Note: the PDK is modified. The flow below ran on IHP SG13G2 with a modified .lib file, in which the cells' delays, pin capacitances and power were randomly rescaled. The results are therefore not those of the original IHP SG13G2. The other PDK files (.lef, .gds, wire RC) are unchanged.

[src/rtl/lcd_pkg.sv]
// Shared constants and types for the LCD framebuffer writer.
// Word index arithmetic lives here so every user agrees on the layout.
package lcd_pkg;

    localparam logic [7:0] LCD_W             = 8'd160;
    localparam logic [7:0] LCD_H             = 8'd144;
    localparam logic [4:0] FB_WORDS_PER_LINE = 5'd20;

    typedef struct packed {
        logic [12:0] addr;
        logic [15:0] data;
    } fb_word_t;

    // y*20 + word column, built from shifts; the largest result is 2879
    function automatic logic [11:0] word_index(input logic [7:0] y, input logic [4:0] xw);
        logic [11:0] yw;
        yw = {4'd0, y};
        return (yw << 4) + (yw << 2) + {7'd0, xw};
    endfunction

endpackage

[src/rtl/sync_fifo.sv]
// Synchronous FIFO with registered storage and a combinational head.
// A push into a full FIFO is accepted when a pop happens in the same cycle.
module sync_fifo #(
    parameter int WIDTH = 8,
    parameter int DEPTH = 4
) (
    input  logic             clk,
    input  logic             rst,
    input  logic             i_push,
    input  logic             i_pop,
    input  logic [WIDTH-1:0] i_din,
    output logic [WIDTH-1:0] o_dout,
    output logic             o_full,
    output logic             o_empty
);

    localparam int AW = $clog2(DEPTH);
    localparam int CW = AW + 1;

    logic [WIDTH-1:0] r_mem [DEPTH];
    logic [AW-1:0]    r_wr_ptr;
    logic [AW-1:0]    r_rd_ptr;
    logic [CW-1:0]    r_count;
    logic             w_do_push;
    logic             w_do_pop;

    assign o_full    = (r_count == CW'(DEPTH));
    assign o_empty   = (r_count == '0);
    assign w_do_pop  = i_pop && !o_empty;
    assign w_do_push = i_push && (!o_full || w_do_pop);
    assign o_dout    = r_mem[r_rd_ptr];

    always_ff @(posedge clk) begin
        if (w_do_push) begin
            r_mem[r_wr_ptr] <= i_din;
        end
    end

    always_ff @(posedge clk) begin
        if (rst) begin
            r_wr_ptr <= '0;
            r_rd_ptr <= '0;
            r_count  <= '0;
        end else begin
            if (w_do_push) begin
                r_wr_ptr <= r_wr_ptr + 1'b1;
            end
            if (w_do_pop) begin
                r_rd_ptr <= r_rd_ptr + 1'b1;
            end
            case ({w_do_push, w_do_pop})
                2'b10:   r_count <= r_count + 1'b1;
                2'b01:   r_count <= r_count - 1'b1;
                default: r_count <= r_count;
            endcase
        end
    end

endmodule

[src/rtl/lcd_fb_writer.sv]
// Palettes PPU pixels, packs 8 shades per word and queues framebuffer writes
// into a double-buffered 160x144 2bpp framebuffer.
module lcd_fb_writer
    import lcd_pkg::*;
#(
    parameter int FIFO_DEPTH = 4
) (
    input  logic        clk,
    input  logic        rst,
    input  logic        lcd_pixel,
    input  logic [1:0]  lcd_color,
    input  logic        lcd_hsync,
    input  logic        lcd_vsync,
    input  logic [7:0]  bgp,
    output logic        fb_wr_valid,
    input  logic        fb_wr_ready,
    output logic [12:0] fb_addr,
    output logic [15:0] fb_data,
    output logic        display_bank,
    output logic        frame_done,
    output logic        overflow
);

    logic        r_hs_prev;
    logic        r_vs_prev;
    logic [7:0]  r_x;
    logic [7:0]  r_y;
    logic [2:0]  r_group;
    logic [13:0] r_pack;
    logic        r_write_bank;
    logic        r_frame_done;
    logic        r_overflow;

    logic        w_hs_rise;
    logic        w_vs_rise;
    logic        w_accept;
    logic        w_word_done;
    logic        w_push;
    logic        w_pop;
    logic        w_full;
    logic        w_empty;
    logic [1:0]  w_shade;
    fb_word_t    w_push_word;
    fb_word_t    w_head;
    logic [$bits(fb_word_t)-1:0] w_dout;

    assign w_hs_rise   = lcd_hsync && !r_hs_prev;
    assign w_vs_rise   = lcd_vsync && !r_vs_prev;
    assign w_accept    = lcd_pixel && (r_x < LCD_W) && (r_y < LCD_H) && !w_hs_rise && !w_vs_rise;
    assign w_word_done = w_accept && (r_group == 3'd7);
    assign w_pop       = fb_wr_valid && fb_wr_ready;
    assign w_push      = w_word_done && (!w_full || w_pop);

    always_comb begin
        w_shade = bgp[1:0];
        case (lcd_color)
            2'd0:    w_shade = bgp[1:0];
            2'd1:    w_shade = bgp[3:2];
            2'd2:    w_shade = bgp[5:4];
            default: w_shade = bgp[7:6];
        endcase
    end

    // Only 7 earlier shades are kept; the 8th comes straight from this cycle
    assign w_push_word.addr = {r_write_bank, word_index(r_y, r_x[7:3])};
    assign w_push_word.data = {r_pack, w_shade};

    always_ff @(posedge clk) begin
        if (rst) begin
            r_hs_prev <= 1'b1;
            r_vs_prev <= 1'b1;
        end else begin
            r_hs_prev <= lcd_hsync;
            r_vs_prev <= lcd_vsync;
        end
    end

    // The packer is never cleared: a fresh group overwrites all 14 bits first
    always_ff @(posedge clk) begin
        if (rst) begin
            r_x          <= '0;
            r_y          <= '0;
            r_group      <= '0;
            r_pack       <= '0;
            r_write_bank <= 1'b0;
            r_frame_done <= 1'b0;
            r_overflow   <= 1'b0;
        end else begin
            r_frame_done <= w_vs_rise;
            if (w_word_done && !w_push) begin
                r_overflow <= 1'b1;
            end
            if (w_vs_rise) begin
                r_x          <= '0;
                r_y          <= '0;
                r_group      <= '0;
                r_write_bank <= ~r_write_bank;
            end else if (w_hs_rise) begin
                r_x     <= '0;
                r_group <= '0;
                if (r_y < LCD_H) begin
                    r_y <= r_y + 8'd1;
                end
            end else if (w_accept) begin
                r_x     <= r_x + 8'd1;
                r_group <= r_group + 3'd1;
                r_pack  <= {r_pack[11:0], w_shade};
            end
        end
    end

    sync_fifo #(
        .WIDTH ($bits(fb_word_t)),
        .DEPTH (FIFO_DEPTH)
    ) u_fifo (
        .clk     (clk),
        .rst     (rst),
        .i_push  (w_push),
        .i_pop   (w_pop),
        .i_din   (w_push_word),
        .o_dout  (w_dout),
        .o_full  (w_full),
        .o_empty (w_empty)
    );

    assign w_head       = w_dout;
    assign fb_wr_valid  = !w_empty;
    assign fb_addr      = w_empty ? '0 : w_head.addr;
    assign fb_data      = w_empty ? '0 : w_head.data;
    assign display_bank = ~r_write_bank;
    assign frame_done   = r_frame_done;
    assign overflow     = r_overflow;

endmodule

[config.mk]
export PLATFORM = ihp-sg13g2
export DESIGN_NAME = lcd_fb_writer
export DESIGN_NICKNAME = d
export VERILOG_FILES = /design/src/rtl/lcd_pkg.sv /design/src/rtl/sync_fifo.sv /design/src/rtl/lcd_fb_writer.sv
export SDC_FILE = /design/constraint.sdc
export NUM_CORES = 1
export LEC_CHECK = 0
export ABC_AREA = 1
export ABC_CLOCK_PERIOD_IN_PS = 1500
export BUFFER_PORTS_ARGS = -buffer_cell sg13g2_buf_4
export CORE_AREA = 20 20 201 204
export CTS_CLUSTER_SIZE = 6
export DETAILED_ROUTE_END_ITERATION = 10
export DIE_AREA = 0 0 221 224
export LIB_FILES = /design/modified/sg13g2_stdcell_typ_1p20V_25C.lib
export PLACE_DENSITY = 0.63
export SLEW_MARGIN = 25
export SYNTH_ARGS = -nofsm -noshare
export SYNTH_HDL_FRONTEND = slang
export SYNTH_SLANG_ARGS = --single-unit
[constraint.sdc]
create_clock -name clk -period 1.5 [get_ports clk]
set_input_delay 0.45 -clock clk [delete_from_list [all_inputs] [get_ports clk]]
set_output_delay 0.45 -clock clk [all_outputs]
set_load 0.02 [all_outputs]
[ihp-sg13g2_excerpts/config.mk]
# Excerpt of ihp-sg13g2/config.mk
# A value set with ?= is a default, which the design's own settings replace.
export DONT_USE_CELLS += \
sg13g2_lgcp_1 \
sg13g2_sighold \
sg13g2_slgcp_1 \
sg13g2_dfrbp_2
export CORE_MARGIN ?= 17.5
export PLACE_DENSITY ?= 0.65
export MIN_ROUTING_LAYER    ?= Metal2
export MAX_ROUTING_LAYER    ?= Metal5
[ihp-sg13g2_excerpts/tech.lef]
# Excerpt of ihp-sg13g2/lef/sg13g2_tech.lef
LAYER Metal2
  TYPE ROUTING ;
  DIRECTION VERTICAL ;
  PITCH 0.48 ;
  WIDTH 0.20 ;
END Metal2
LAYER Metal3
  TYPE ROUTING ;
  DIRECTION HORIZONTAL ;
  PITCH 0.42 ;
  WIDTH 0.20 ;
END Metal3
LAYER Metal4
  TYPE ROUTING ;
  DIRECTION VERTICAL ;
  PITCH 0.48 ;
  WIDTH 0.20 ;
END Metal4
LAYER Metal5
  TYPE ROUTING ;
  DIRECTION HORIZONTAL ;
  PITCH 0.42 ;
  WIDTH 0.20 ;
END Metal5
# Excerpt of ihp-sg13g2/lef/sg13g2_stdcell.lef
SITE CoreSite
  CLASS CORE ;
  SIZE 0.48 BY 3.78 ;
END CoreSite
[ihp-sg13g2_excerpts/setRC.tcl]
# Excerpt of ihp-sg13g2/setRC.tcl
# kohm/um and pF/um, for estimates until the routed wires are extracted.
set_layer_rc -layer Metal2 -resistance 2.53519E-03 -capacitance 1.69121E-04
set_layer_rc -layer Metal3 -resistance 1.54329E-03 -capacitance 1.82832E-04
set_layer_rc -layer Metal4 -resistance 6.31424E-04 -capacitance 1.66454E-04
set_layer_rc -layer Metal5 -resistance 6.84051E-04 -capacitance 8.57431E-05
set_wire_rc -signal -resistance 2.07259E-03 -capacitance 1.73072E-04
set_wire_rc -clock -resistance 2.48603E-03 -capacitance 1.44812E-04
[ihp-sg13g2_excerpts/modified/cells.lib]
/* modified .lib (not the original values) */
/* An excerpt, not the whole library; the values are the modified ones that the flow read. It holds,
   for a selection of cell families, the type with the most total area after synthesis of run 1.
   Some cells of the worst setup path after layout of run 1 are included. Some of that path's arcs
   have their delay table, with only the index points near the path's slews and loads. The other
   tables are samples, cut to their first index points. Other cells, attributes and tables are
   omitted. */
/* /design/modified/sg13g2_stdcell_typ_1p20V_25C.lib (modified) */
library (sg13g2_stdcell_typ_1p20V_25C) {
  delay_model : table_lookup;
  capacitive_load_unit (1,pf);
  leakage_power_unit : "1pW";
  time_unit : "1ns";
  voltage_unit : "1V";
  nom_voltage : 1.2;
  power_lut_template (POWER_7x7ds1) {
    variable_1 : input_transition_time;
    variable_2 : total_output_net_capacitance;
  }
  lu_table_template (TIMING_DELAY_7x7ds1) {
    variable_1 : input_net_transition;
    variable_2 : total_output_net_capacitance;
  }
  power_lut_template (passive_POWER_7x1ds1) {
    variable_1 : input_transition_time;
  }
  cell (sg13g2_a21oi_1) {
    area : 9.072;
    cell_leakage_power : 73.2653;
    pin (Y) {
      direction : "output";
      function : "!((A1*A2)+B1)";
      timing () {
        related_pin : "A2";
        timing_sense : negative_unate;
        timing_type : combinational;
        cell_rise (TIMING_DELAY_7x7ds1) {
          index_1 ("0.0186, 0.0966");
          index_2 ("0.001, 0.0234");
          values ( \
            "0.0428575, 0.145432", \
            "0.0648371, 0.171317" \
          );
        }
      }
      internal_power () {
        related_pin : "B1";
        rise_power (POWER_7x7ds1) {
          index_1 ("0.0186, 0.0966");
          index_2 ("0.001, 0.0234");
          values ( \
            "0.00205045, 0.00245955", \
            "0.0019961, 0.00223201" \
          );
        }
      }
    }
    pin (A1) {
      direction : "input";
      capacitance : 0.00325503;
      rise_capacitance : 0.00322479;
      fall_capacitance : 0.00328527;
    }
    pin (A2) {
      direction : "input";
      capacitance : 0.00329345;
      rise_capacitance : 0.00334349;
      fall_capacitance : 0.00324341;
    }
    pin (B1) {
      direction : "input";
      capacitance : 0.00310855;
      rise_capacitance : 0.0031847;
      fall_capacitance : 0.00303241;
    }
  }
  cell (sg13g2_and2_1) {
    area : 9.072;
    cell_leakage_power : 143.114;
    pin (X) {
      direction : "output";
      function : "(A*B)";
      timing () {
        related_pin : "A";
        timing_sense : positive_unate;
        timing_type : combinational;
        cell_rise (TIMING_DELAY_7x7ds1) {
          index_1 ("0.0186, 0.0966, 0.174");
          index_2 ("0.001, 0.0234, 0.039");
          values ( \
            "0.0483972, 0.0986099, 0.130513", \
            "0.0718957, 0.122819, 0.154667", \
            "0.087316, 0.138842, 0.170855" \
          );
        }
      }
    }
    pin (A) {
      direction : "input";
      capacitance : 0.00264426;
      rise_capacitance : 0.00264614;
      fall_capacitance : 0.00264237;
    }
    pin (B) {
      direction : "input";
      capacitance : 0.00263756;
      rise_capacitance : 0.00269308;
      fall_capacitance : 0.00258205;
    }
  }
  cell (sg13g2_buf_1) {
    area : 7.2576;
    cell_leakage_power : 123.555;
    pin (X) {
      direction : "output";
      function : "A";
      timing () {
        related_pin : "A";
        timing_sense : positive_unate;
        timing_type : combinational;
        cell_rise (TIMING_DELAY_7x7ds1) {
          index_1 ("0.0186, 0.0966, 0.174");
          index_2 ("0.0234, 0.039, 0.0648, 0.108");
          values ( \
            "0.0714953, 0.0985124, 0.143108, 0.217601", \
            "0.0925214, 0.119582, 0.164108, 0.238715", \
            "0.105883, 0.132893, 0.177493, 0.252" \
          );
        }
      }
    }
    pin (A) {
      direction : "input";
      capacitance : 0.00244446;
      rise_capacitance : 0.00247615;
      fall_capacitance : 0.00241277;
    }
  }
  cell (sg13g2_dfrbpq_1) {
    area : 48.9888;
    cell_leakage_power : 316.52;
    pin (Q) {
      direction : "output";
      function : "IQ";
      timing () {
        related_pin : "CLK";
        timing_sense : non_unate;
        timing_type : rising_edge;
        cell_fall (TIMING_DELAY_7x7ds1) {
          index_1 ("0.0186, 0.0966");
          index_2 ("0.001, 0.0234, 0.039");
          values ( \
            "0.109542, 0.148474, 0.173049", \
            "0.136245, 0.175266, 0.199938" \
          );
        }
      }
    }
    pin (CLK) {
      direction : "input";
      capacitance : 0.00207726;
      rise_capacitance : 0.00222701;
      fall_capacitance : 0.00190255;
      internal_power () {
        rise_power (passive_POWER_7x1ds1) {
          index_1 ("0.0186, 0.0966");
          values ( \
            "0.0117096, 0.0113001" \
          );
        }
      }
    }
    pin (D) {
      direction : "input";
      capacitance : 0.00106471;
      rise_capacitance : 0.00105715;
      fall_capacitance : 0.00107229;
    }
    pin (RESET_B) {
      direction : "input";
      capacitance : 0.00381499;
      rise_capacitance : 0.00382244;
      fall_capacitance : 0.00380879;
    }
    ff (IQ,IQN) {
      clear : "RESET_B'";
      clocked_on : "CLK";
      next_state : "D";
    }
  }
  cell (sg13g2_inv_1) {
    area : 5.4432;
    cell_leakage_power : 35.2818;
    pin (Y) {
      direction : "output";
      function : "!(A)";
      timing () {
        related_pin : "A";
        timing_sense : negative_unate;
        timing_type : combinational;
        cell_rise (TIMING_DELAY_7x7ds1) {
          index_1 ("0.0186, 0.0966, 0.174");
          index_2 ("0.001, 0.0234, 0.039");
          values ( \
            "0.0131614, 0.054334, 0.0820077", \
            "0.0254934, 0.0815226, 0.110299", \
            "0.031654, 0.103059, 0.135192" \
          );
        }
      }
    }
    pin (A) {
      direction : "input";
      capacitance : 0.00263805;
      rise_capacitance : 0.00268566;
      fall_capacitance : 0.00259045;
    }
  }
  cell (sg13g2_nand2b_1) {
    area : 9.072;
    cell_leakage_power : 138.907;
    pin (Y) {
      direction : "output";
      function : "!(!A_N*B)";
    }
    pin (A_N) {
      direction : "input";
      capacitance : 0.0019507;
      rise_capacitance : 0.00197673;
      fall_capacitance : 0.00192467;
    }
    pin (B) {
      direction : "input";
      capacitance : 0.00263207;
      rise_capacitance : 0.00273503;
      fall_capacitance : 0.00252912;
    }
  }
  cell (sg13g2_nand3_1) {
    area : 9.072;
    pin (Y) {
      direction : "output";
      function : "!(A*B*C)";
      timing () {
        related_pin : "C";
        timing_sense : negative_unate;
        timing_type : combinational;
        cell_fall (TIMING_DELAY_7x7ds1) {
          index_1 ("0.0186, 0.0966, 0.174");
          index_2 ("0.001, 0.0234");
          values ( \
            "0.0560081, 0.188663", \
            "0.081235, 0.219288", \
            "0.0978912, 0.245179" \
          );
        }
      }
    }
    pin (A) {
      direction : "input";
      capacitance : 0.0025054;
      rise_capacitance : 0.00253669;
      fall_capacitance : 0.00247411;
    }
    pin (B) {
      direction : "input";
      capacitance : 0.00261826;
      rise_capacitance : 0.00270997;
      fall_capacitance : 0.00252654;
    }
    pin (C) {
      direction : "input";
      capacitance : 0.00259188;
      rise_capacitance : 0.00269722;
      fall_capacitance : 0.00248654;
    }
  }
  cell (sg13g2_nor2_1) {
    area : 7.2576;
    cell_leakage_power : 58.0465;
    pin (Y) {
      direction : "output";
      function : "!(A+B)";
      timing () {
        related_pin : "A";
        timing_sense : negative_unate;
        timing_type : combinational;
        cell_rise (TIMING_DELAY_7x7ds1) {
          index_1 ("0.0186, 0.0966, 0.174");
          index_2 ("0.001, 0.0234, 0.039");
          values ( \
            "0.0461427, 0.190209, 0.288966", \
            "0.0721717, 0.224444, 0.323533", \
            "0.0863148, 0.254316, 0.354669" \
          );
        }
      }
      internal_power () {
        related_pin : "B";
        rise_power (POWER_7x7ds1) {
          index_1 ("0.0186, 0.0966, 0.174");
          index_2 ("0.001, 0.0234");
          values ( \
            "0.0033279, 0.00395035", \
            "0.00320362, 0.00357298", \
            "0.00343319, 0.00354003" \
          );
        }
      }
    }
    pin (A) {
      direction : "input";
      capacitance : 0.00319271;
      rise_capacitance : 0.00316279;
      fall_capacitance : 0.00322264;
    }
    pin (B) {
      direction : "input";
      capacitance : 0.00306501;
      rise_capacitance : 0.00314241;
      fall_capacitance : 0.00298761;
    }
  }
  cell (sg13g2_o21ai_1) {
    area : 9.072;
    cell_leakage_power : 69.652;
    pin (Y) {
      direction : "output";
      function : "!((A1+A2)*B1)";
      timing () {
        related_pin : "A1";
        timing_sense : negative_unate;
        timing_type : combinational;
        cell_rise (TIMING_DELAY_7x7ds1) {
          index_1 ("0.0186, 0.0966, 0.174");
          index_2 ("0.001, 0.0234");
          values ( \
            "0.0735256, 0.24599", \
            "0.104883, 0.281635", \
            "0.125272, 0.312142" \
          );
        }
      }
    }
    pin (A1) {
      direction : "input";
      capacitance : 0.00242752;
      rise_capacitance : 0.00249421;
      fall_capacitance : 0.00236082;
    }
    pin (A2) {
      direction : "input";
      capacitance : 0.00240523;
      rise_capacitance : 0.00253983;
      fall_capacitance : 0.00227064;
    }
    pin (B1) {
      direction : "input";
      capacitance : 0.00231093;
      rise_capacitance : 0.00237573;
      fall_capacitance : 0.00224614;
    }
  }
  cell (sg13g2_tiehi) {
    area : 7.2576;
    cell_leakage_power : 36.5816;
    pin (L_HI) {
      direction : "output";
      function : "1";
    }
  }
  cell (sg13g2_xnor2_1) {
    area : 14.5152;
    cell_leakage_power : 153.866;
    pin (Y) {
      direction : "output";
      function : "!(A^B)";
      timing () {
        related_pin : "A";
        timing_sense : non_unate;
        timing_type : combinational;
        cell_rise (TIMING_DELAY_7x7ds1) {
          index_1 ("0.0186, 0.0966");
          index_2 ("0.001, 0.0234, 0.039");
          values ( \
            "0.0571159, 0.195736, 0.290164", \
            "0.0860347, 0.229512, 0.324323" \
          );
        }
      }
    }
    pin (A) {
      direction : "input";
      capacitance : 0.00573423;
      rise_capacitance : 0.00576808;
      fall_capacitance : 0.00570037;
    }
    pin (B) {
      direction : "input";
      capacitance : 0.00519008;
      rise_capacitance : 0.0052118;
      fall_capacitance : 0.00516835;
    }
  }
}
(results with the modified .lib)
Cells and area after synthesis of run 1, for the excerpt's cell types:

Instances and area
* dfrbpq_1: number 163, area 7985.2 um2
* a21oi_1: number 183, area 1660.2 um2
* nor2_1: number 131, area 950.7 um2
* o21ai_1: number 77, area 698.5 um2
* nand2b_1: number 65, area 589.7 um2
* inv_1: number 101, area 549.8 um2
* nand3_1: number 41, area 372.0 um2
* buf_1: number 33, area 239.5 um2
* xnor2_1: number 14, area 203.2 um2
* and2_1: number 1, area 9.1 um2
* tiehi: number 1, area 7.3 um2
* types not in the excerpt (14): number 128, area 1210.1 um2
* all cells: number 938, area 14475.2 um2

Cell delays on the worst setup path of the routed design of run 1:

Loads are pin plus wire capacitance. Wire resistance can move a delay away from a plain table lookup.

* path type: register -> output
* launch clock arrival: 0.2194 ns

Arc by arc
* dfrbpq_1: arc CLK to Q, transitions rise to fall, wire delay to the input 0.0000 ns, slew at the input 0.0142 ns, fanout 1, load 0.0034 pF, cell delay 0.1121 ns
* inv_1: arc A to Y, transitions fall to rise, wire delay to the input 0.0000 ns, slew at the input 0.0147 ns, fanout 3, load 0.0127 pF, cell delay 0.0336 ns
* buf_1: arc A to X, transitions rise to rise, wire delay to the input 0.0002 ns, slew at the input 0.0363 ns, fanout 8, load 0.0450 pF, cell delay 0.1129 ns
* buf_1: arc A to X, transitions rise to rise, wire delay to the input 0.0015 ns, slew at the input 0.1168 ns, fanout 7, load 0.0333 pF, cell delay 0.1128 ns
* buf_1: arc A to X, transitions rise to rise, wire delay to the input 0.0006 ns, slew at the input 0.0879 ns, fanout 6, load 0.0274 pF, cell delay 0.0970 ns
* nand3_1: arc C to Y, transitions rise to fall, wire delay to the input 0.0004 ns, slew at the input 0.0732 ns, fanout 1, load 0.0044 pF, cell delay 0.0943 ns
* a21oi_1: arc A2 to Y, transitions fall to rise, wire delay to the input 0.0000 ns, slew at the input 0.0610 ns, fanout 1, load 0.0062 pF, cell delay 0.0791 ns
* buf_4: arc A to X, transitions rise to rise, wire delay to the input 0.0001 ns, slew at the input 0.0629 ns, fanout 1, load 0.0232 pF, cell delay 0.0698 ns

* arrival time: 0.9341 ns
* data required time: 1.0500 ns
* setup slack: 0.1159 ns

(results with the modified .lib)
==> flow_summary_export.csv, run 1 <==
group,metric,value,unit
outcome,status,"finished with violations",
outcome,violations,"fanout limit",
grt,grt_pass1_vias,6753,
yosys,synth_seq_cells,163,
min_path,hold_path.class,"reg2reg",
clocking,clk_pin_slew,10,ps
critical_path,path_delay_family,"buffers and inverters",
routing,route.metal4.wl,293,um
power_and_ir_drop,peakVddDrop,13.0,mV
clocking,cts_tree,"done",
sta,period_share,92.3,%
yosys,yosysWarnings,1,
yosys,ys_top_cells_by_area,"dfrbpq_1 (55%), a21oi_1 (11%), nor2_1 (6.6%), o21ai_1 (4.8%), nand2b_1 (4.1%)",
yosys,syn_area,0.0145,mm^2
yosys,synth_top_area_share,55.2,%
sta,max-slew-margin-rel,90.1,%
floorplanning,taps,0,
finish,stdcell_area,0.0186,mm^2
yosys,yosysMostFrequentCell,"a21oi_1",
finish,n_fill_cell,1775,
yosys,synthDistinctLibCells,25,
sta,fmax,722,MHz
routing,wl_per_cell,19.7,um
clocking,hold_buffers,0,
yosys,synthTopCellsByCount,"a21oi_1 (183), dfrbpq_1 (163), nor2_1 (131), inv_1 (101), o21ai_1 (77)",
yosys,yosys_most_used_dff,"dfrbpq_1",
clocking,cts-buffers-inserted,49,
clocking,insertion_delay,220,ps
clocking,clkSinkCount,163,
critical_path,cp_data_required_time,1050,ps
floorplanning,die_h,224,um
critical_path,crit_chain,"inv_1 > buf_1 > buf_1 > buf_1 > nand3_1 > a21oi_1 > buf_4",
critical_path,crit_top_cell,"buf_1",
sta,hold_viol,0,
clocking,clk_path_buf_depth,3,
sta,final.setup.tns,0,ps
routing,wl_metal2,12.9,mm
power_and_ir_drop,total_power,0.0150,W
finish,antennaDiodeCount,0,
yosys,syn_avg_cell_area,15.4,um^2
floorplanning,ioPinCount,49,
floorplanning,num_rows,47,
sta,rsz0062_at_grt,"no",
routing,drc,0,
sta,setup_violations,0,
power_and_ir_drop,p_leak,652,nW
yosys,yosys.area.top_type,"dfrbpq_1",
floorplanning,initial_core_util,45.1,%
critical_path,reg2reg_slack,160,ps
sta,skew,5.65,ps
sta,drv_slew,0,
floorplanning,die_area,0.0495,mm^2
grt,grt_max_degree,17,
finish,drive_gt1_share,13.2,%
critical_path,arrival,930,ps
critical_path,setup.worst_path.class,"reg2out",
placed_design,place_area,0.0170,mm^2
clocking,h-tree-depth,5,
placed_design,gp_congestion,0.483,
grt,grt_pass1_wl,40.3,mm
power_and_ir_drop,power_density,807,mW/mm^2
sta,period_needed,1380,ps
finish,area_delta_synth_final,28.3,%
finish,final_nets,1276,
sta,worst_pin_slew,249,ps
critical_path,rr_startpoint,"r_y[0]",
grt,grt_remaining_overflow,0,
job,cap_violations,0,
routing,routed_wl,24.8,mm
finish,fin_util,57.9,%
grt,grt_antenna_before_repair,0,
placed_design,port_buffers,48,
yosys,synth_seq_area_share,55.2,%
grt,track_usage,6.89,%
routing,metal3WireLength,11.6,mm
critical_path,critical_path_peak_fanout,8,
routing,ant_nets,0,
routing,via_per_inst,5.10,
floorplanning,die_x,221,um
critical_path,cpPeakStageDelay,110,ps
placed_design,place_hpwl,18.8,mm
critical_path,slowest_stage,"dfrbpq_1",
yosys,synthCells,938,
routing,num_vias,6437,
routing,firstDrtPassIters,4,
critical_path,cp-end-kind,"output port",
floorplanning,coreArea,0.0321,mm^2
clocking,root_buffer,"buf_8",
critical_path,crit_buf_inv,5,
sta,drv_fanout,1,
min_path,min_from,"overflow",
critical_path,critPathLaunchType,"flip-flop",
routing,initialDrtViolationCount,208,
==> flip-flops by register name, summed over array words and instances (netlist names), 2 cells and up, named ones only <==
name,count
r_group,3
r_pack,14
r_x,8
r_y,8
u_fifo.r_count,3
u_fifo.r_mem,116
u_fifo.r_rd_ptr,2
u_fifo.r_wr_ptr,2
==> area by class of cell <==
| class | instances | area (um^2) | share of cell area (%) |
|---|---|---|---|
| multi-input cells | 615 | 5390 | 29.0 |
| tie cells | 163 | 1180 | 6.37 |
| clock buffers | 52 | 1530 | 8.21 |
| inverters | 107 | 593 | 3.19 |
| flip-flops and latches | 163 | 7990 | 43.0 |
| repair buffers | 161 | 1890 | 10.2 |
==> report_power, final <==
group / switching, W / internal (W) / total [W]
logic: 0.00113 / 0.00104 / 0.00217
clock network: 0.00136 / 0.00507 / 0.00643
registers: 0.0000545 / 0.00633 / 0.00639
==> tightest hold or removal path: stages, from the launching register on <==
cell	delay, ps
dfrbpq_1	120
inv_1	20
a21oi_1	40
==> path summary, 6_finish.rpt <==
path / end / cells after the start
hold / removal: overflow / 2
setup reg to reg: u_fifo.r_mem[1][27] / 18
setup / recovery: fb_addr[4] / 7
hold reg to reg: overflow / 2
==> layer usage <==
metal | part of all wire, % | track usage [%] | vias up
Metal4 | 1.2 | 0 | 0
Metal2 | 52 | 15.7 | 2728
Metal3 | 47 | 12.1 | 46
Metal1 | - | - | 3663
Metal5 | 0 | 0 | -
==> metrics by stage <==
step	instances	worst slack, ps	hold slack, ps
2_1_floorplan	1100	-0.960	189
3_3_place_gp	1208	-57.6	198
3_5_place_dp	1208	-90.2	201
4_1_cts	1260	34.2	204
5_1_grt	1261	0.815	222
6_report	1261	116	201
==> what timing repair did <==
| action | 4_1_cts | 5_1_grt |
|---|---|---|
| gates resized for setup | 0 | 3 |
| setup buffers | 0 | 1 |
| setup endpoints to repair | 0 | 23 |
==> placed cells by master (no fill, tap or decap) <==
master / n
xor2_1: 5
buf_16: 17
tiehi: 163
nand2b_1: 65
nand2_1: 63
nand2_2: 11
nand3_1: 41
buf_8: 49
a21oi_1: 182
inv_1: 101
a22oi_1: 2
buf_2: 19
and2_1: 1
nor3_1: 9
dfrbpq_1: 163
nor2b_1: 4
nor2_1: 130
nor3_2: 2
nor2_2: 6
o21ai_1: 77
nand4_1: 1
buf_4: 54
buf_1: 74
a21oi_2: 2
inv_2: 6
xnor2_1: 14
==> cell families after synthesis <==
logic type / after synthesis / synth area share [%]
DFF: 163 / 55.2
and+or+nand+nor: 333 / 18.8
buffers and inverters: 159 / 7.58
AOI/OAI and AO/OA: 263 / 16.5
xor gates and xnor gates: 19 / 1.91
other: 1 / 0.0501
(Power assumes the default switching activity.)
==> inputs of run 2 (changes only) <==
- CORE_AREA: 20 20 201 204 -> 20 20 212 215
- DIE_AREA: 0 0 221 224 -> 0 0 232 235
- PLACE_DENSITY: 0.63 -> 0.56
(results with the modified .lib)
==> flow_summary_export.csv, run 2 (same netlist as run 1, synthesis figures left out) <==
group,metric,value,unit
placed_design,place_area,0.0170,mm^2
sta,drv_fanout,1,
sta,period_share,91.7,%
floorplanning,ioPinCount,49,
outcome,violations,"fanout limit",
sta,drv_slew,0,
clocking,clk_path_buf_depth,3,
routing,via_per_inst,5.11,
finish,stdcell_area,0.0185,mm^2
grt,grt_pass1_vias,6775,
finish,final_nets,1282,
clocking,cts_tree,"done",
sta,period_needed,1370,ps
routing,initialDrtViolationCount,183,
floorplanning,die_h,235,um
finish,n_fill_cell,2112,
placed_design,place_hpwl,19.5,mm
critical_path,arrival,920,ps
job,cap_violations,0,
grt,track_usage,6.42,%
power_and_ir_drop,p_leak,812,nW
floorplanning,taps,0,
routing,routed_wl,25.6,mm
finish,area_delta_synth_final,28.1,%
sta,hold_viol,0,
routing,drc,0,
critical_path,setup.worst_path.class,"reg2out",
critical_path,critical_path_peak_fanout,8,
power_and_ir_drop,peakVddDrop,17.1,mV
clocking,insertion_delay,220,ps
floorplanning,initial_core_util,40.0,%
clocking,root_buffer,"buf_8",
floorplanning,num_rows,50,
power_and_ir_drop,power_density,806,mW/mm^2
grt,grt_max_degree,17,
critical_path,cp_data_required_time,1050,ps
finish,regMostFlops,"u_fifo.r_mem",
clocking,clk_pin_slew,10,ps
routing,firstDrtPassIters,4,
sta,worst_pin_slew,239,ps
floorplanning,die_area,0.0545,mm^2
finish,top_regs,"u_fifo.r_mem: 116 flops, r_pack: 14 flops",
floorplanning,die_x,232,um
sta,skew,5.06,ps
min_path,hold_path.class,"reg2reg",
finish,antennaDiodeCount,0,
finish,final_cell_mix,"a21oi_1 (183), tiehi (163), dfrbpq_1 (162), nor2_1 (130), inv_1 (100)",
routing,wl_per_cell,20.2,um
critical_path,critPathLaunchType,"flip-flop",
sta,final.setup.tns,0,ps
clocking,hold_buffers,0,
grt,grt_remaining_overflow,0,
placed_design,gp_congestion,0.477,
critical_path,cp-end-kind,"output port",
grt,grt_antenna_before_repair,0,
placed_design,port_buffers,48,
finish,drive_gt1_share,13.3,%
routing,num_vias,6473,
sta,setup_violations,0,
finish,mostFrequentLayoutCell,"a21oi_1",
finish,largest_reg_flops,116,
routing,ant_nets,0,
sta,fmax,727,MHz
clocking,cts-buffers-inserted,49,
sta,rsz0062_at_grt,"no",
clocking,h-tree-depth,5,
sta,max-slew-margin-rel,90.5,%
outcome,status,"finished with violations",
clocking,clkSinkCount,163,
floorplanning,coreArea,0.0362,mm^2
grt,grt_pass1_wl,41.4,mm
## run 2: cell types whose count changed in the layout (fill, tap and decap cells not counted)
cell,change
buf_1,+5
buf_4,-1
buf_8,-2
dfrbpq_2,+1
inv_2,+1
buf_16,-1
buf_2,+5
dfrbpq_1,-1
inv_1,-1
a21oi_1,+1
a21oi_2,-1
## run 2: per-stage QoR
| stage | setup WS (ps) | util, % | hold WS (ps) | instances | total power (W) |
|---|---|---|---|---|---|
| finish | 125 | 51.2 | 198 | 1267 | 0.0150 |
| global route | 1.23 | 51.2 | 212 | 1267 | 0.0155 |
| CTS | 29.7 | 51.2 | 203 | 1267 | 0.0150 |
| detailed placement | -93.7 | 47.0 | 199 | 1215 | 0.00851 |
| global placement | -61.5 | 47.0 | 199 | 1215 | 0.00850 |
| floorplan | -0.960 | - | 189 | 1100 | 0.00756 |
## run 2: per-layer routing
layer	vias up	wire [um]	part of all wire [%]	global-route usage, %
Metal1	3667	-	-	-
Metal3	30	11800	46	10.9
Metal5	-	0	0	0
Metal4	0	136	0.53	0
Metal2	2776	13600	53	15.2
## run 2: path summary, 6_finish.rpt
| kind | start | to | slack [ps] | cells past startpoint |
|---|---|---|---|---|
| hold / removal | overflow | overflow | 200 | 2 |
| hold reg to reg | overflow | overflow | 200 | 2 |
| setup reg to reg | r_y[0] | u_fifo.r_mem[1][27] | 190 | 16 |
| setup / recovery | flip-flop | fb_data[12] | 130 | 8 |
## run 2: final cells by class
| class | instances | area (um^2) | share of cell area [%] |
|---|---|---|---|
| multi-input cells | 615 | 5390 | 29.1 |
| clock buffers | 52 | 1530 | 8.23 |
| inverters | 107 | 595 | 3.21 |
| repair buffers | 167 | 1870 | 10.1 |
| tie cells | 163 | 1180 | 6.38 |
| flip-flops and latches | 163 | 7990 | 43.1 |
## run 2: power breakdown
part,internal (W),switching (W)
clock network,0.00507,0.00138
registers,0.00633,0.0000681
logic,0.000975,0.00112
total,0.0124,0.00257
## run 2: timing repair
item / in CTS / in global routing
endpoints found under the hold margin: 0 / 0
setup buffers: 0 / 0
gates resized for setup: 1 / 4
endpoints found under the setup margin: 1 / 19
## run 2: worst max-delay path: stages (launching register included)
cell	delay [ps]
dfrbpq_2	160
inv_2	50
buf_2	80
buf_1	100
buf_1	60
a21oi_1	50
o21ai_1	60
a21oi_1	80
buf_4	70
==> inputs of run 3 (changes only) <==
- REMOVE_ABC_BUFFERS: unset -> 1
(results with the modified .lib)
==> flow_summary_export.csv, run 3 (same netlist as run 1, synthesis figures left out) <==
group,metric,value,unit
outcome,violations,"fanout limit",
routing,initialDrtViolationCount,219,
power_and_ir_drop,total_power,0.0150,W
finish,fin_util,51.7,%
floorplanning,die_x,232,um
grt,grt_pass1_wl,41.4,mm
clocking,clkSinkCount,163,
routing,drc,0,
clocking,clk_pin_slew,10,ps
finish,final_nets,1281,
grt,grt_remaining_overflow,0,
sta,drv_slew,0,
placed_design,place_hpwl,19.4,mm
finish,top_regs,"u_fifo.r_mem: 116 flops, r_pack: 14 flops",
power_and_ir_drop,p_seq_share,42.6,%
finish,mostFrequentLayoutCell,"a21oi_1",
grt,grt_antenna_before_repair,0,
finish,stdcell_area,0.0187,mm^2
clocking,clk_path_buf_depth,3,
finish,drive_gt1_share,13.7,%
grt,grt_max_degree,17,
critical_path,cp_data_required_time,1050,ps
routing,routed_wl,25.8,mm
finish,largest_reg_flops,116,
sta,rsz0062_at_grt,"no",
sta,drv_fanout,1,
placed_design,place_area,0.0172,mm^2
min_path,hold_path.class,"reg2reg",
finish,area_delta_synth_final,29.2,%
routing,via_per_inst,5.08,
outcome,status,"finished with violations",
critical_path,critPathLaunchType,"flip-flop",
sta,skew,10.2,ps
placed_design,gp_congestion,0.474,
clocking,hold_buffers,0,
critical_path,critical_path_peak_fanout,8,
placed_design,port_buffers,48,
power_and_ir_drop,p_leak,811,nW
power_and_ir_drop,power_density,802,mW/mm^2
job,cap_violations,0,
sta,hold_viol,0,
grt,track_usage,6.47,%
critical_path,reg2reg_slack,200,ps
power_and_ir_drop,pwr-share-comb,14.5,%
power_and_ir_drop,switching_share,17.4,%
critical_path,crit_chain,"nor2_1 > inv_1 > nor2_1 > buf_2 > buf_2 > a21oi_1 > buf_4",
power_and_ir_drop,power_switching,0.00260,W
power_and_ir_drop,power_frac_clock,42.9,%
grt,grt_pass1_vias,6825,
sta,max-slew-margin-rel,90.8,%
critical_path,slowest_stage,"dfrbpq_1",
power_and_ir_drop,p_int,0.0124,W
routing,wl_per_cell,20.4,um
sta,period_needed,1390,ps
clocking,cts_tree,"done",
clocking,root_buffer,"buf_8",
critical_path,cpPeakStageDelay,140,ps
critical_path,setup.worst_path.class,"reg2out",
floorplanning,taps,0,
floorplanning,coreArea,0.0362,mm^2
floorplanning,initial_core_util,40.0,%
clocking,h-tree-depth,5,
critical_path,rr_startpoint,"r_y[0]",
sta,period_share,92.6,%
critical_path,worstRegToRegCells,19,
sta,setup_violations,0,
floorplanning,die_h,235,um
critical_path,crit_cells,7,
floorplanning,die_area,0.0545,mm^2
clocking,cts-buffers-inserted,49,
power_and_ir_drop,peakVddDrop,9.37,mV
floorplanning,ioPinCount,49,
routing,firstDrtPassIters,4,
critical_path,crit_buf_inv,4,
floorplanning,num_rows,50,
finish,antennaDiodeCount,0,
routing,num_vias,6437,
critical_path,cp-endpoint,"fb_addr[8]",
critical_path,path_delay_family,"buffers and inverters",
sta,fmax,720,MHz
critical_path,arrival,940,ps
critical_path,startpoint,"u_fifo.r_count[0]",
sta,worst_pin_slew,230,ps
clocking,insertion_delay,230,ps
sta,fin_ws,111,ps
critical_path,reg2reg_to,"u_fifo.r_mem[0][27]",
placed_design,place_ws,-90.4,ps
finish,regMostFlops,"u_fifo.r_mem",
critical_path,cp-end-kind,"output port",
finish,final_cell_mix,"a21oi_1 (182), dfrbpq_1 (163), tiehi (163), nor2_1 (130), inv_1 (101)",
routing,ant_nets,0,
run 3: cell types whose count changed in the layout (fill, tap and decap cells not counted), moves of 2 or more:
cell   change
buf_8     +11
buf_4      -2
buf_1      -6
buf_2      -4
run 3: final cells by class:
type	count	area [um^2]
tie cells	163	1180
clock buffers	52	1530
flip-flops and latches	163	7990
multi-input cells	615	5400
fillers	2126	17500
inverters	107	593
repair buffers	166	2020
run 3: layer usage:
layer / track usage, % / vias to the layer above / wire length, um
Metal3: 11.7 / 25 / 12500
Metal1: - / 3666 / -
Metal5: 0 / - / 0
Metal2: 14.5 / 2746 / 13200
Metal4: 0 / 0 / 141
run 3: worst min path at each step:
stage	startpoint	to	cells after the start
after global placement	overflow	overflow	2
after floorplan	u_fifo.r_count[1]	u_fifo.r_count[1]	2
after CTS	u_fifo.r_count[1]	u_fifo.r_count[1]	2
after global routing	u_fifo.r_count[1]	u_fifo.r_count[1]	2
final	overflow	overflow	2
after detailed placement	u_fifo.r_count[1]	u_fifo.r_count[1]	2
run 3: power by group through the flow:
stage	Combinational, W	Sequential [W]	Clock, W
after floorplan	0.00101	0.00643	0
after global placement	0.00219	0.00641	0
after detailed placement	0.00220	0.00641	0
after CTS	0.00221	0.00638	0.00650
after global routing	0.00242	0.00639	0.00672
final	0.00218	0.00638	0.00644
run 3: what timing repair did:
item | 4_1_cts | 5_1_grt
setup buffers | 0 | 0
endpoints found under the setup margin | 0 | 9
gates resized for setup | 0 | 5
run 3: metrics by stage:
step / instances / hold WS [ps] / setup TNS (ps)
floorplan: 1048 / 189 / -116430
global placement: 1214 / 197 / -930
detailed placement: 1214 / 201 / -4510
CTS: 1266 / 204 / 0
global route: 1266 / 218 / 0
finish: 1266 / 201 / 0
run 3: worst min-delay path, stage by stage (launching register included):
cell,delay (ps)
dfrbpq_1,120
inv_1,20
a21oi_1,40
